## src/rtl/lsu_pkg.sv

```systemverilog
// Shared types for the data-memory port arbiter and its
// committed-store buffer.
package lsu_pkg;

   typedef struct packed {
      logic [31:0] addr;
      logic [31:0] data;
      logic [3:0]  strb;
      logic        valid;
   } sb_entry_t;

   typedef enum logic {
      LOAD_PRI  = 1'b0,
      STORE_PRI = 1'b1
   } arb_state_e;

   // Byte strobes to the DM's active-low per-bit write enable.
   function automatic logic [31:0] strb_to_wmask(
      input logic [3:0] strb
   );
      logic [31:0] m;
      for (int k = 0; k < 4; k++) begin
         m[8*k +: 8] = {8{~strb[k]}};
      end
      return m;
   endfunction

endpackage

```

## src/rtl/commit_store_buffer.sv

```systemverilog
// Circular FIFO of retired stores with a word-address match
// against every pending entry for load ordering.
module commit_store_buffer
   import lsu_pkg::*;
#(
   parameter int DEPTH = 4
) (
   input  logic                   clk,
   input  logic                   rst,
   input  logic                   push,
   input  logic [31:0]            push_addr,
   input  logic [31:0]            push_data,
   input  logic [3:0]             push_strb,
   input  logic                   pop,
   input  logic [29:0]            lookup_word,
   output logic                   hit,
   output logic                   empty,
   output logic                   full,
   output logic [$clog2(DEPTH):0] count_next,
   output sb_entry_t              head
);
   localparam int PW = $clog2(DEPTH);
   localparam int CW = PW + 1;

   sb_entry_t     mem_q [DEPTH];
   sb_entry_t     mem_d [DEPTH];
   logic [PW-1:0] head_q, head_d;
   logic [PW-1:0] tail_q, tail_d;
   logic [CW-1:0] count_q, count_d;

   always_comb begin
      mem_d  = mem_q;
      head_d = head_q;
      tail_d = tail_q;
      if (pop) begin
         mem_d[head_q].valid = 1'b0;
         head_d = head_q + PW'(1);
      end
      if (push) begin
         mem_d[tail_q] = '{addr:  push_addr,
                           data:  push_data,
                           strb:  push_strb,
                           valid: 1'b1};
         tail_d = tail_q + PW'(1);
      end
      count_d = count_q + CW'(push) - CW'(pop);
   end

   always_ff @(posedge clk) begin
      if (!rst) begin
         for (int i = 0; i < DEPTH; i++) mem_q[i] <= '0;
         head_q  <= '0;
         tail_q  <= '0;
         count_q <= '0;
      end else begin
         for (int i = 0; i < DEPTH; i++) mem_q[i] <= mem_d[i];
         head_q  <= head_d;
         tail_q  <= tail_d;
         count_q <= count_d;
      end
   end

   always_comb begin
      hit = 1'b0;
      for (int i = 0; i < DEPTH; i++) begin
         if (mem_q[i].valid &&
             mem_q[i].addr[31:2] == lookup_word)
            hit = 1'b1;
      end
   end

   assign empty      = (count_q == '0);
   assign full       = (count_q == CW'(DEPTH));
   assign count_next = count_d;
   assign head       = mem_q[head_q];

endmodule

```

## src/rtl/dm_port_arbiter.sv

```systemverilog
// Single-port DM owner: arbitrates LSU loads against the
// committed-store buffer, with hazard blocking and fence drain.
module dm_port_arbiter
   import lsu_pkg::*;
#(
   parameter int SB_DEPTH     = 4,
   parameter int STARVE_LIMIT = 8,
   parameter int TAG_W        = 2
) (
   input  logic             clk,
   input  logic             rst,
   input  logic             ld_req_valid,
   input  logic [31:0]      ld_req_addr,
   input  logic [TAG_W-1:0] ld_req_tag,
   output logic             ld_req_ready,
   output logic             ld_rsp_valid,
   output logic [TAG_W-1:0] ld_rsp_tag,
   output logic [31:0]      ld_rsp_data,
   input  logic             st_commit_valid,
   input  logic [31:0]      st_commit_addr,
   input  logic [31:0]      st_commit_data,
   input  logic [3:0]       st_commit_strb,
   output logic             st_commit_ready,
   input  logic             fence_req,
   output logic             fence_done,
   input  logic [31:0]      DM_rd_data,
   output logic             DM_c_en,
   output logic             DM_r_en,
   output logic [31:0]      DM_w_en,
   output logic [31:0]      DM_addr,
   output logic [31:0]      DM_w_data
);
   localparam int CW = $clog2(SB_DEPTH) + 1;
   localparam int SW = $clog2(STARVE_LIMIT + 1);

   arb_state_e       state_q, state_d;
   logic [SW-1:0]    starve_q, starve_d;
   logic             rsp_valid_q, rsp_valid_d;
   logic [TAG_W-1:0] rsp_tag_q, rsp_tag_d;

   logic             sb_push, sb_hit;
   logic             sb_empty, sb_full;
   logic [CW-1:0]    sb_count_next;
   sb_entry_t        sb_head;
   logic             store_go, load_go;

   commit_store_buffer #(
      .DEPTH(SB_DEPTH)
   ) u_sb (
      .clk        (clk),
      .rst        (rst),
      .push       (sb_push),
      .push_addr  (st_commit_addr),
      .push_data  (st_commit_data),
      .push_strb  (st_commit_strb),
      .pop        (store_go),
      .lookup_word(ld_req_addr[31:2]),
      .hit        (sb_hit),
      .empty      (sb_empty),
      .full       (sb_full),
      .count_next (sb_count_next),
      .head       (sb_head)
   );

   assign st_commit_ready = !sb_full;
   assign sb_push         = st_commit_valid && !sb_full;
   assign fence_done      = fence_req && sb_empty;
   assign ld_req_ready    = load_go;
   assign ld_rsp_valid    = rsp_valid_q;
   assign ld_rsp_tag      = rsp_tag_q;
   assign ld_rsp_data     = DM_rd_data;

   // The port stays idle for as long as reset is held.
   always_comb begin
      store_go = rst && sb_head.valid &&
                 (state_q == STORE_PRI ||
                  !ld_req_valid || sb_hit);
      load_go  = rst && ld_req_valid &&
                 !sb_hit && !store_go;
   end

   always_comb begin
      DM_c_en   = 1'b1;
      DM_r_en   = 1'b1;
      DM_w_en   = '1;
      DM_addr   = '0;
      DM_w_data = '0;
      unique case (1'b1)
         store_go: begin
            DM_c_en   = 1'b0;
            DM_r_en   = 1'b0;
            DM_w_en   = strb_to_wmask(sb_head.strb);
            DM_addr   = sb_head.addr;
            DM_w_data = sb_head.data;
         end
         load_go: begin
            DM_c_en = 1'b0;
            DM_addr = ld_req_addr;
         end
         default: ;
      endcase
   end

   always_comb begin
      starve_d = starve_q;
      if (sb_empty || store_go)
         starve_d = '0;
      else if (starve_q != SW'(STARVE_LIMIT))
         starve_d = starve_q + SW'(1);

      // Priority flips on the same edge the trigger is reached.
      state_d = state_q;
      unique case (state_q)
         LOAD_PRI:
            if (sb_count_next == CW'(SB_DEPTH) ||
                starve_d == SW'(STARVE_LIMIT) ||
                fence_req)
               state_d = STORE_PRI;
         STORE_PRI:
            if (sb_count_next == '0)
               state_d = LOAD_PRI;
            else if (store_go && !fence_req &&
                     sb_count_next != CW'(SB_DEPTH))
               state_d = LOAD_PRI;
         default:
            state_d = LOAD_PRI;
      endcase

      rsp_valid_d = load_go;
      rsp_tag_d   = load_go ? ld_req_tag : rsp_tag_q;
   end

   always_ff @(posedge clk) begin
      if (!rst) begin
         state_q     <= LOAD_PRI;
         starve_q    <= '0;
         rsp_valid_q <= 1'b0;
         rsp_tag_q   <= '0;
      end else begin
         state_q     <= state_d;
         starve_q    <= starve_d;
         rsp_valid_q <= rsp_valid_d;
         rsp_tag_q   <= rsp_tag_d;
      end
   end

endmodule

```

## config.mk

```make
export PLATFORM = asap7
export DESIGN_NAME = dm_port_arbiter
export DESIGN_NICKNAME = d
export VERILOG_FILES = /design/src/rtl/lsu_pkg.sv /design/src/rtl/commit_store_buffer.sv /design/src/rtl/dm_port_arbiter.sv
export SDC_FILE = /design/constraint.sdc
export NUM_CORES = 1
export LEC_CHECK = 0
export ABC_AREA = 1
export BUFFER_PORTS_ARGS = -buffer_cell BUFx4_ASAP7_75t_R
export CAP_MARGIN = 0
export CORE_MARGIN = 1
export CORE_UTILIZATION = 50
export CORNER = BC
export DETAILED_ROUTE_END_ITERATION = 16
export MAX_ROUTING_LAYER = M5
export PLACE_DENSITY_LB_ADDON = 0.12
export SLEW_MARGIN = 20
export SYNTH_ARGS = -nofsm -noshare
export SYNTH_HDL_FRONTEND = slang
export SYNTH_HIERARCHICAL = 1
export SYNTH_MINIMUM_KEEP_SIZE = 0
export SYNTH_SLANG_ARGS = --single-unit
export TNS_END_PERCENT = 10
```

## constraint.sdc

```tcl
# times in ps, capacitances in fF
create_clock -name clk -period 561 [get_ports clk]
set_input_delay 0 -clock clk [delete_from_list [all_inputs] [get_ports clk]]
set_output_delay 0 -clock clk [all_outputs]
set_load 1 [all_outputs]
```

==> results of run 1 <==
## cell usage in the layout, fill, tap and decap left out, types with 2 or more instances in the layout
cell type	n
OAI21x1_ASAP7_75t_R	53
AND3x1_ASAP7_75t_R	8
AND2x2_ASAP7_75t_R	41
BUFx16f_ASAP7_75t_R	15
NAND3x1_ASAP7_75t_R	3
AO221x1_ASAP7_75t_R	69
NOR2x1_ASAP7_75t_R	88
BUFx2_ASAP7_75t_R	364
OAI22x1_ASAP7_75t_R	18
NAND2x2_ASAP7_75t_R	3
BUFx3_ASAP7_75t_R	13
OA211x2_ASAP7_75t_R	205
AOI211x1_ASAP7_75t_R	2
XNOR2x2_ASAP7_75t_R	35
AO22x1_ASAP7_75t_R	74
OA21x2_ASAP7_75t_R	140
NAND2x1_ASAP7_75t_R	312
BUFx12_ASAP7_75t_R	2
AO22x2_ASAP7_75t_R	27
AOI21x1_ASAP7_75t_R	8
OR2x2_ASAP7_75t_R	2
BUFx8_ASAP7_75t_R	3
BUFx6f_ASAP7_75t_R	4
NOR3x1_ASAP7_75t_R	4
INVx3_ASAP7_75t_R	6
DFFHQNx1_ASAP7_75t_R	291
XOR2x2_ASAP7_75t_R	14
INVx2_ASAP7_75t_R	2
BUFx4_ASAP7_75t_R	210
INVx1_ASAP7_75t_R	308
AO21x1_ASAP7_75t_R	8
## registers in the layout, indices dropped and copies added, names as in the netlist
signal and cells:
u_sb/mem_q 276, starve_q 4, u_sb/count_q 3, ld_rsp_tag 2, u_sb/head_q 2, u_sb/tail_q 2, ld_rsp_valid 1, state_q 1
## power by group through the flow
stage               logic, µW  clock network [µW]  registers, µW
finish                    751                 591           1010
CTS                       744                 593           1010
floorplan                 566                   0           1030
global route              782                 613           1020
detailed placement        660                   0           1040
global placement          658                   0           1040
## metrics by stage
stage / util (%) / total power [µW] / instances / setup WS [ps] / hold WS (ps)
after global routing: 59.7 / 2410 / 2502 / 115 / 0.0120
final: 59.7 / 2350 / 2502 / 127 / 0.0208
after detailed placement: 52.7 / 1700 / 2111 / 191 / 0.0237
after CTS: 59.6 / 2350 / 2499 / 137 / 0.0237
after global placement: 52.7 / 1700 / 2111 / 197 / 0.0237
after floorplan: - / 1590 / 1940 / 153 / 0.00838
## worst register-to-register path, stage delays in order, from the launching register on
cell and delay, ps:
DFFHQNx1_ASAP7_75t_R 55, NAND2x1_ASAP7_75t_R 22, OAI21x1_ASAP7_75t_R 11, NOR2x1_ASAP7_75t_R 10
NAND2x1_ASAP7_75t_R 8, NOR2x1_ASAP7_75t_R 10, NAND2x1_ASAP7_75t_R 9, NOR2x1_ASAP7_75t_R 10
NOR2x1_ASAP7_75t_R 9, NAND2x1_ASAP7_75t_R 12, INVx1_ASAP7_75t_R 9, NAND2x1_ASAP7_75t_R 12
OAI21x1_ASAP7_75t_R 20, INVx3_ASAP7_75t_R 11, XOR2x2_ASAP7_75t_R 26, OR2x2_ASAP7_75t_R 16
FAx1_ASAP7_75t_R 37, OR2x2_ASAP7_75t_R 24, OA211x2_ASAP7_75t_R 25, AO21x1_ASAP7_75t_R 18
AOI21x1_ASAP7_75t_R 8, BUFx2_ASAP7_75t_R 15
## cells in the mapped netlist
cell type and instances:
NOR2x1_ASAP7_75t_R 88, OA21x2_ASAP7_75t_R 140, OAI22x1_ASAP7_75t_R 18, AO21x1_ASAP7_75t_R 8
DFFHQNx1_ASAP7_75t_R 291, AND2x4_ASAP7_75t_R 1, AND2x2_ASAP7_75t_R 41, AND3x2_ASAP7_75t_R 1
AOI211x1_ASAP7_75t_R 2, INVx3_ASAP7_75t_R 2, INVx1_ASAP7_75t_R 308, BUFx4f_ASAP7_75t_R 6
AO22x1_ASAP7_75t_R 74, BUFx6f_ASAP7_75t_R 7, NAND2x2_ASAP7_75t_R 3, OA211x2_ASAP7_75t_R 205
NOR2x2_ASAP7_75t_R 1, AO221x1_ASAP7_75t_R 69, AO22x2_ASAP7_75t_R 27, AND3x1_ASAP7_75t_R 8
INVx4_ASAP7_75t_R 1, NOR3x1_ASAP7_75t_R 4, FAx1_ASAP7_75t_R 1, AOI21x1_ASAP7_75t_R 8
OR3x1_ASAP7_75t_R 2, BUFx2_ASAP7_75t_R 145, INVx2_ASAP7_75t_R 2, BUFx12f_ASAP7_75t_R 12
XNOR2x2_ASAP7_75t_R 35, XOR2x2_ASAP7_75t_R 14, NAND3x1_ASAP7_75t_R 3, BUFx3_ASAP7_75t_R 46
OR2x2_ASAP7_75t_R 2, OAI21x1_ASAP7_75t_R 53, NAND2x1_ASAP7_75t_R 312
## cells by family after synthesis
family,Yosys count,share of synthesized area [%]
buffers and inverters,529,13.8
XOR/XNOR,49,3.27
flip-flops,291,35.3
adder cells (fa/ha/maj),1,0.0849
AO/OA/AOI/OAI,604,30.2
AND/OR/NAND/NOR,466,17.3
## routing by layer
metal | vias to the layer above | track usage (%) | routed length [µm]
M7 | - | - | 0
M3 | 1183 | 27.4 | 3110
M2 | 10300 | 31.2 | 2450
M1 | 7166 | - | -
M6 | 0 | - | 0
M5 | 0 | 2.45 | 200
M4 | 249 | 2.52 | 569
## final cells by class
type | count | area, µm²
fillers | 2573 | 191
inverters | 313 | 13.8
multi-input cells | 1120 | 122
flip-flops and latches | 291 | 84.9
clock inverters | 6 | 0.554
well taps | 160 | 4.67
repair buffers | 588 | 49.7
clock buffers | 24 | 5.89
## worst paths after layout
check               endpoint  slack, ps  depth (start not counted)
max               DM_addr[7]        127                         16
min reg2reg    u_sb/mem_q[0]         46                          2
min          ld_rsp_data[13]       0.02                          0
max reg2reg          state_q        172                         21
## repair_timing
action                    CTS  global route
hold buffers              358             2
resized for setup           0             0
hold endpoints to repair  280            26
==> reports/qor.tcl, run 1 <==
set qor(outcome) {finished clean}
set qor(critPathMaxFanout) 75
set qor(first_pass_iters) 4
set qor(io_pins) 275
set qor(p_int_uw) 1640
set qor(crit_path_max_incr_delay_ps) 62
set qor(rr_startpoint) {u_sb/mem_q[193]}
set qor(clk_path_buf_depth) 3
set qor(dpl-instance-area_um2) 249
set qor(drt_first_iter_violations) 436
set qor(drc) 0
set qor(total_leakage_power_uw) 0.180
set qor(diodes) 0
set qor(critical_path_buf_inv_count) 4
set qor(finish.net_count) 2471
set qor(power.switching_fraction_pct) 30.5
set qor(endpoint_kind) {output pin}
set qor(drv.max_cap_violation_count) 0
set qor(finalSetupViolations) 0
set qor(final_period_minus_worst_setup_slack_ps) 434
set qor(worstSetupStartpointType) {register}
set qor(worstSetupStartpoint) {u_sb/mem_q[193]}
set qor(detail-route-antenna-nets) 0
set qor(seq_power_share_pct) 43.0
set qor(die_h_um) 23.9
set qor(crit_chain) {NAND2x1, OAI21x1, NOR2x1, NAND2x1, NOR2x1, NAND2x1, NOR2x1, NOR2x1, NAND2x1, INVx1, NAND2x1, OAI21x1, INVx3, BUFx3, AO22x2, BUFx4}
set qor(hp-start) {DM_rd_data[13]}
set qor(tightest_slew_ps) 245
set qor(comb_power_share_pct) 31.9
set qor(proportion_of_synthesized_chip_area_in_sequential_cells_pct) 35.3
set qor(fin_worst_skew_ps) 7.37
set qor(share_of_total_power_in_the_clock_network_pct) 25.1
set qor(die_area_um2) 573
set qor(htreeDepth) 1
set qor(drive_above_1_share_pct) 46.7
set qor(routed_wire_length_per_instance_um) 2.53
set qor(netlist.area_leader.share_pct) 35.3
set qor(clk_pin_slew_worst_paths_ps) 16
set qor(global_route.overflow_total) 0
set qor(tns_ps) 0
set qor(post_synth_inst_count) 1940
set qor(rows) 80
set qor(dpl.hpwl_um) 3930
set qor(via_count_of_the_first_global_routing_pass) 17200
set qor(holdCritPathClass) {input port to output pin}
set qor(critical_path_arrival_ps) 434
set qor(stdcell_area_um2) 282
set qor(initial_core_util_pct) 50.9
set qor(grt.total_usage_pct) 17.0
set qor(dr_total_vias) 18900
set qor(synth.ff_latch_count) 291
set qor(core_area_um2) 472
set qor(clock-sinks) 291
set qor(port_buffers) 210
set qor(vias_per_cell) 7.54
set qor(gp_congestion) 0.701
set qor(finalWirelength_um) 6330
set qor(dieWidth_um) 23.9
set qor(mappedNetlistArea_um2) 240
set qor(critical_path.slowest_cell) {BUFx3_ASAP7_75t_R}
set qor(yosysWarningCount) 33
set qor(grt_first_pass_wirelength_um) 9520
set qor(yosys_cell_types) 35
set qor(ir_drop_v) 0.00610
set qor(cts_post_setup_buffers_inserted) 0
set qor(clock_latency_ps) 71
set qor(relSlewSlack_pct) 23.3
set qor(post_synth_top_area_cell) {DFFHQNx1_ASAP7_75t_R}
set qor(setup_repair_after_global_routing_missed_its_margin) {no}
set qor(clock_buffers_created_by_tritoncts) 17
set qor(grt_max_degree) 122
set qor(p_sw_uw) 718
set qor(slew_violations) 0
set qor(critical_path.top_delay_family) {buffers and inverters}
set qor(buffer_cell_driving_the_clock_tree_root) {BUFx8_ASAP7_75t_R}
set qor(postSynthAreaPerCell_um2) 0.124
set qor(final-hold-violation-count) 0
set qor(synth_top_cells_by_area) {DFFHQNx1_ASAP7_75t_R 35%, NAND2x1_ASAP7_75t_R 11%, OA211x2_ASAP7_75t_R 9.9%}
set qor(min_period_over_period_pct) 77.3
set qor(syn_nets) 2080
set qor(worst-endpoint-required_ps) 561
set qor(tritoncts) {built}
set qor(type_of_the_setup_path_with_the_least_slack) {register to output pin}
set qor(power_per_cell_area_nw_per_um2) 8350
set qor(timing.critical_path.mode_cell) {NAND2x1_ASAP7_75t_R}
set qor(areaGrowthSynthToFinish_pct) 17.2
set qor(max_freq_ghz) 2.31
(Power assumes the default switching activity.)
==> inputs of run 2 (changes only) <==
==> constraint.sdc (replaced) <==
# times in ps, capacitances in fF
create_clock -name clk -period 410 [get_ports clk]
set_input_delay 0 -clock clk [delete_from_list [all_inputs] [get_ports clk]]
set_output_delay 0 -clock clk [all_outputs]
set_load 1 [all_outputs]
==> reports/qor.tcl, run 2 (synthesis gave the netlist of run 1 again) <==
set qor(die_area_um2) 573
set qor(critical_path.slowest_cell) {DFFHQNx1_ASAP7_75t_R}
set qor(routed_wire_length_per_instance_um) 2.54
set qor(slew_violations) 0
set qor(largest_register_ffs) 276
set qor(critical_path_buf_inv_count) 4
set qor(grt_first_pass_wirelength_um) 9480
set qor(type_of_the_setup_path_with_the_least_slack) {register to output pin}
set qor(critical_path_arrival_ps) 391
set qor(finish.net_count) 2481
set qor(wl_m3_um) 3140
set qor(worstSetupStartpoint) {u_sb/mem_q[111]}
set qor(mostFrequentLayoutCells) {366 x BUFx2_ASAP7_75t_R, 311 x NAND2x1_ASAP7_75t_R, 308 x INVx1_ASAP7_75t_R}
set qor(m4_wirelength_um) 546
set qor(io_pins) 275
set qor(clock_buffers_created_by_tritoncts) 17
set qor(max_freq_ghz) 2.56
set qor(final_period_minus_worst_setup_slack_ps) 391
set qor(dr_total_vias) 18900
set qor(detail-route-antenna-nets) 0
set qor(layout.cells.non_filler) 2511
set qor(areaGrowthSynthToFinish_pct) 17.8
set qor(finalWirelength_um) 6370
set qor(htreeDepth) 1
set qor(mostFrequentLayoutCell) {BUFx2_ASAP7_75t_R}
set qor(timing.critical_path.mode_cell) {NAND2x1_ASAP7_75t_R}
set qor(dieWidth_um) 23.9
set qor(place_ws_ps) 39.4
set qor(worst-endpoint-required_ps) 410
set qor(endpoint_kind) {output pin}
set qor(reg_top3) {u_sb/mem_q (276), starve_q (4), u_sb/count_q (3)}
set qor(relSlewSlack_pct) 13.2
set qor(final-hold-violation-count) 0
set qor(drt_first_iter_violations) 394
set qor(placed_cells) 2116
set qor(num-fill-cells) 2580
set qor(grt.total_usage_pct) 17.0
set qor(clk_path_buf_depth) 3
set qor(vias_per_cell) 7.55
set qor(port_buffers) 210
set qor(largest-register) {u_sb/mem_q}
set qor(tightest_slew_ps) 278
set qor(rr_startpoint) {u_sb/mem_q[111]}
set qor(clock_latency_ps) 69
set qor(power_per_cell_area_nw_per_um2) 11500
set qor(m2_wl_um) 2460
set qor(dpl.hpwl_um) 3990
set qor(finalSetupViolations) 0
set qor(first_pass_iters) 4
set qor(crit_path_max_incr_delay_ps) 53
set qor(total_leakage_power_uw) 0.181
set qor(worstSetupStartpointType) {register}
set qor(drive_above_1_share_pct) 47.0
set qor(core_area_um2) 472
set qor(post-layout-total-power_uw) 3250
set qor(gp_congestion) 0.696
set qor(fin_worst_skew_ps) 7.85
set qor(tritoncts) {built}
set qor(global_route.overflow_total) 0
set qor(setup_repair_after_global_routing_missed_its_margin) {no}
set qor(cts_post_setup_buffers_inserted) 0
set qor(rows) 80
set qor(postLayoutSetupSlackWorst_ps) 18.9
set qor(holdCritPathClass) {input port to output pin}
set qor(ir_drop_v) 0.0105
set qor(clock-sinks) 291
set qor(crit_chain) {NAND2x1, OAI21x1, NOR2x1, NAND2x1, NOR2x1, NAND2x1, NOR2x1, NOR2x1, NAND2x1, INVx1, NAND2x1, OAI21x1, INVx3, BUFx6f, AO22x2, BUFx4}
set qor(critical_path.top_delay_family) {simple AND/OR/NAND/NOR gates}
set qor(via_count_of_the_first_global_routing_pass) 17200
set qor(worst-path-stages) 16
set qor(drc) 0
set qor(grt_max_degree) 184
set qor(worstHoldPathCells) 0
set qor(critPathMaxFanout) 75
set qor(buffer_cell_driving_the_clock_tree_root) {BUFx8_ASAP7_75t_R}
set qor(die_h_um) 23.9
set qor(drv.max_cap_violation_count) 0
set qor(diodes) 0
set qor(outcome) {finished clean}
set qor(hp-start) {DM_rd_data[13]}
set qor(reg2reg_depth) 21
set qor(clk_pin_slew_worst_paths_ps) 15
set qor(min_period_over_period_pct) 95.4
set qor(initial_core_util_pct) 50.9
[run 2: cell types whose count changed in the layout (fill, tap and decap cells not counted)]
cell / delta
BUFx12_ASAP7_75t_R: +1
INVx3_ASAP7_75t_R: -2
BUFx4f_ASAP7_75t_R: +3
BUFx2_ASAP7_75t_R: +2
BUFx3_ASAP7_75t_R: +1
NAND2x1_ASAP7_75t_R: -1
NAND2x2_ASAP7_75t_R: +1
BUFx6f_ASAP7_75t_R: +4
[run 2: timing repair]
action,in CTS,in global routing
resized for setup,2,3
gates cloned,0,0
hold endpoints to repair,283,2
setup endpoints to repair,51,83
hold buffers,363,2
[run 2: worst paths after layout]
kind,to,slack [ps]
worst min register to register,u_sb/mem_q[207],46
worst min-delay path,ld_rsp_data[13],0.02
worst max-delay path,DM_addr[7],19
worst max register to register,state_q,22
[run 2: area by class of cell]
| class | instances | area, µm² | area share, % |
|---|---|---|---|
| Multi-Input combinational cell | 1120 | 122 | 43.2 |
| Clock buffer | 25 | 6.25 | 2.21 |
| Clock inverter | 4 | 0.408 | 0.144 |
| Tap cell | 160 | 4.67 | 1.65 |
| Sequential cell | 291 | 84.9 | 30.0 |
| Timing Repair Buffer | 598 | 50.8 | 17.9 |
| Inverter | 313 | 13.8 | 4.88 |
[run 2: per-stage QoR]
stage          setup TNS (ps)  hold slack, ps  util [%]  cell area, µm²
6_report                    0          0.0208      60.0             283
5_1_grt                     0          0.0120      60.0             283
4_1_cts                 -57.8          0.0237      59.8             283
3_5_place_dp                0          0.0237      52.8             249
3_3_place_gp                0          0.0237      52.8             249
2_1_floorplan               0         0.00838         -             240
[run 2: layer usage]
| metal | GRT usage, % | share of wire (%) |
|---|---|---|
| M7 | - | 0 |
| M6 | - | 0 |
| M5 | 2.69 | 3.6 |
| M4 | 2.43 | 8.6 |
| M3 | 27.8 | 49 |
| M2 | 30.5 | 39 |
[run 2: where the power goes]
group,internal [µW],leakage [µW],switching (µW)
clock,429,0.00643,402
sequential,1280,0.0476,107
combinational,554,0.127,477
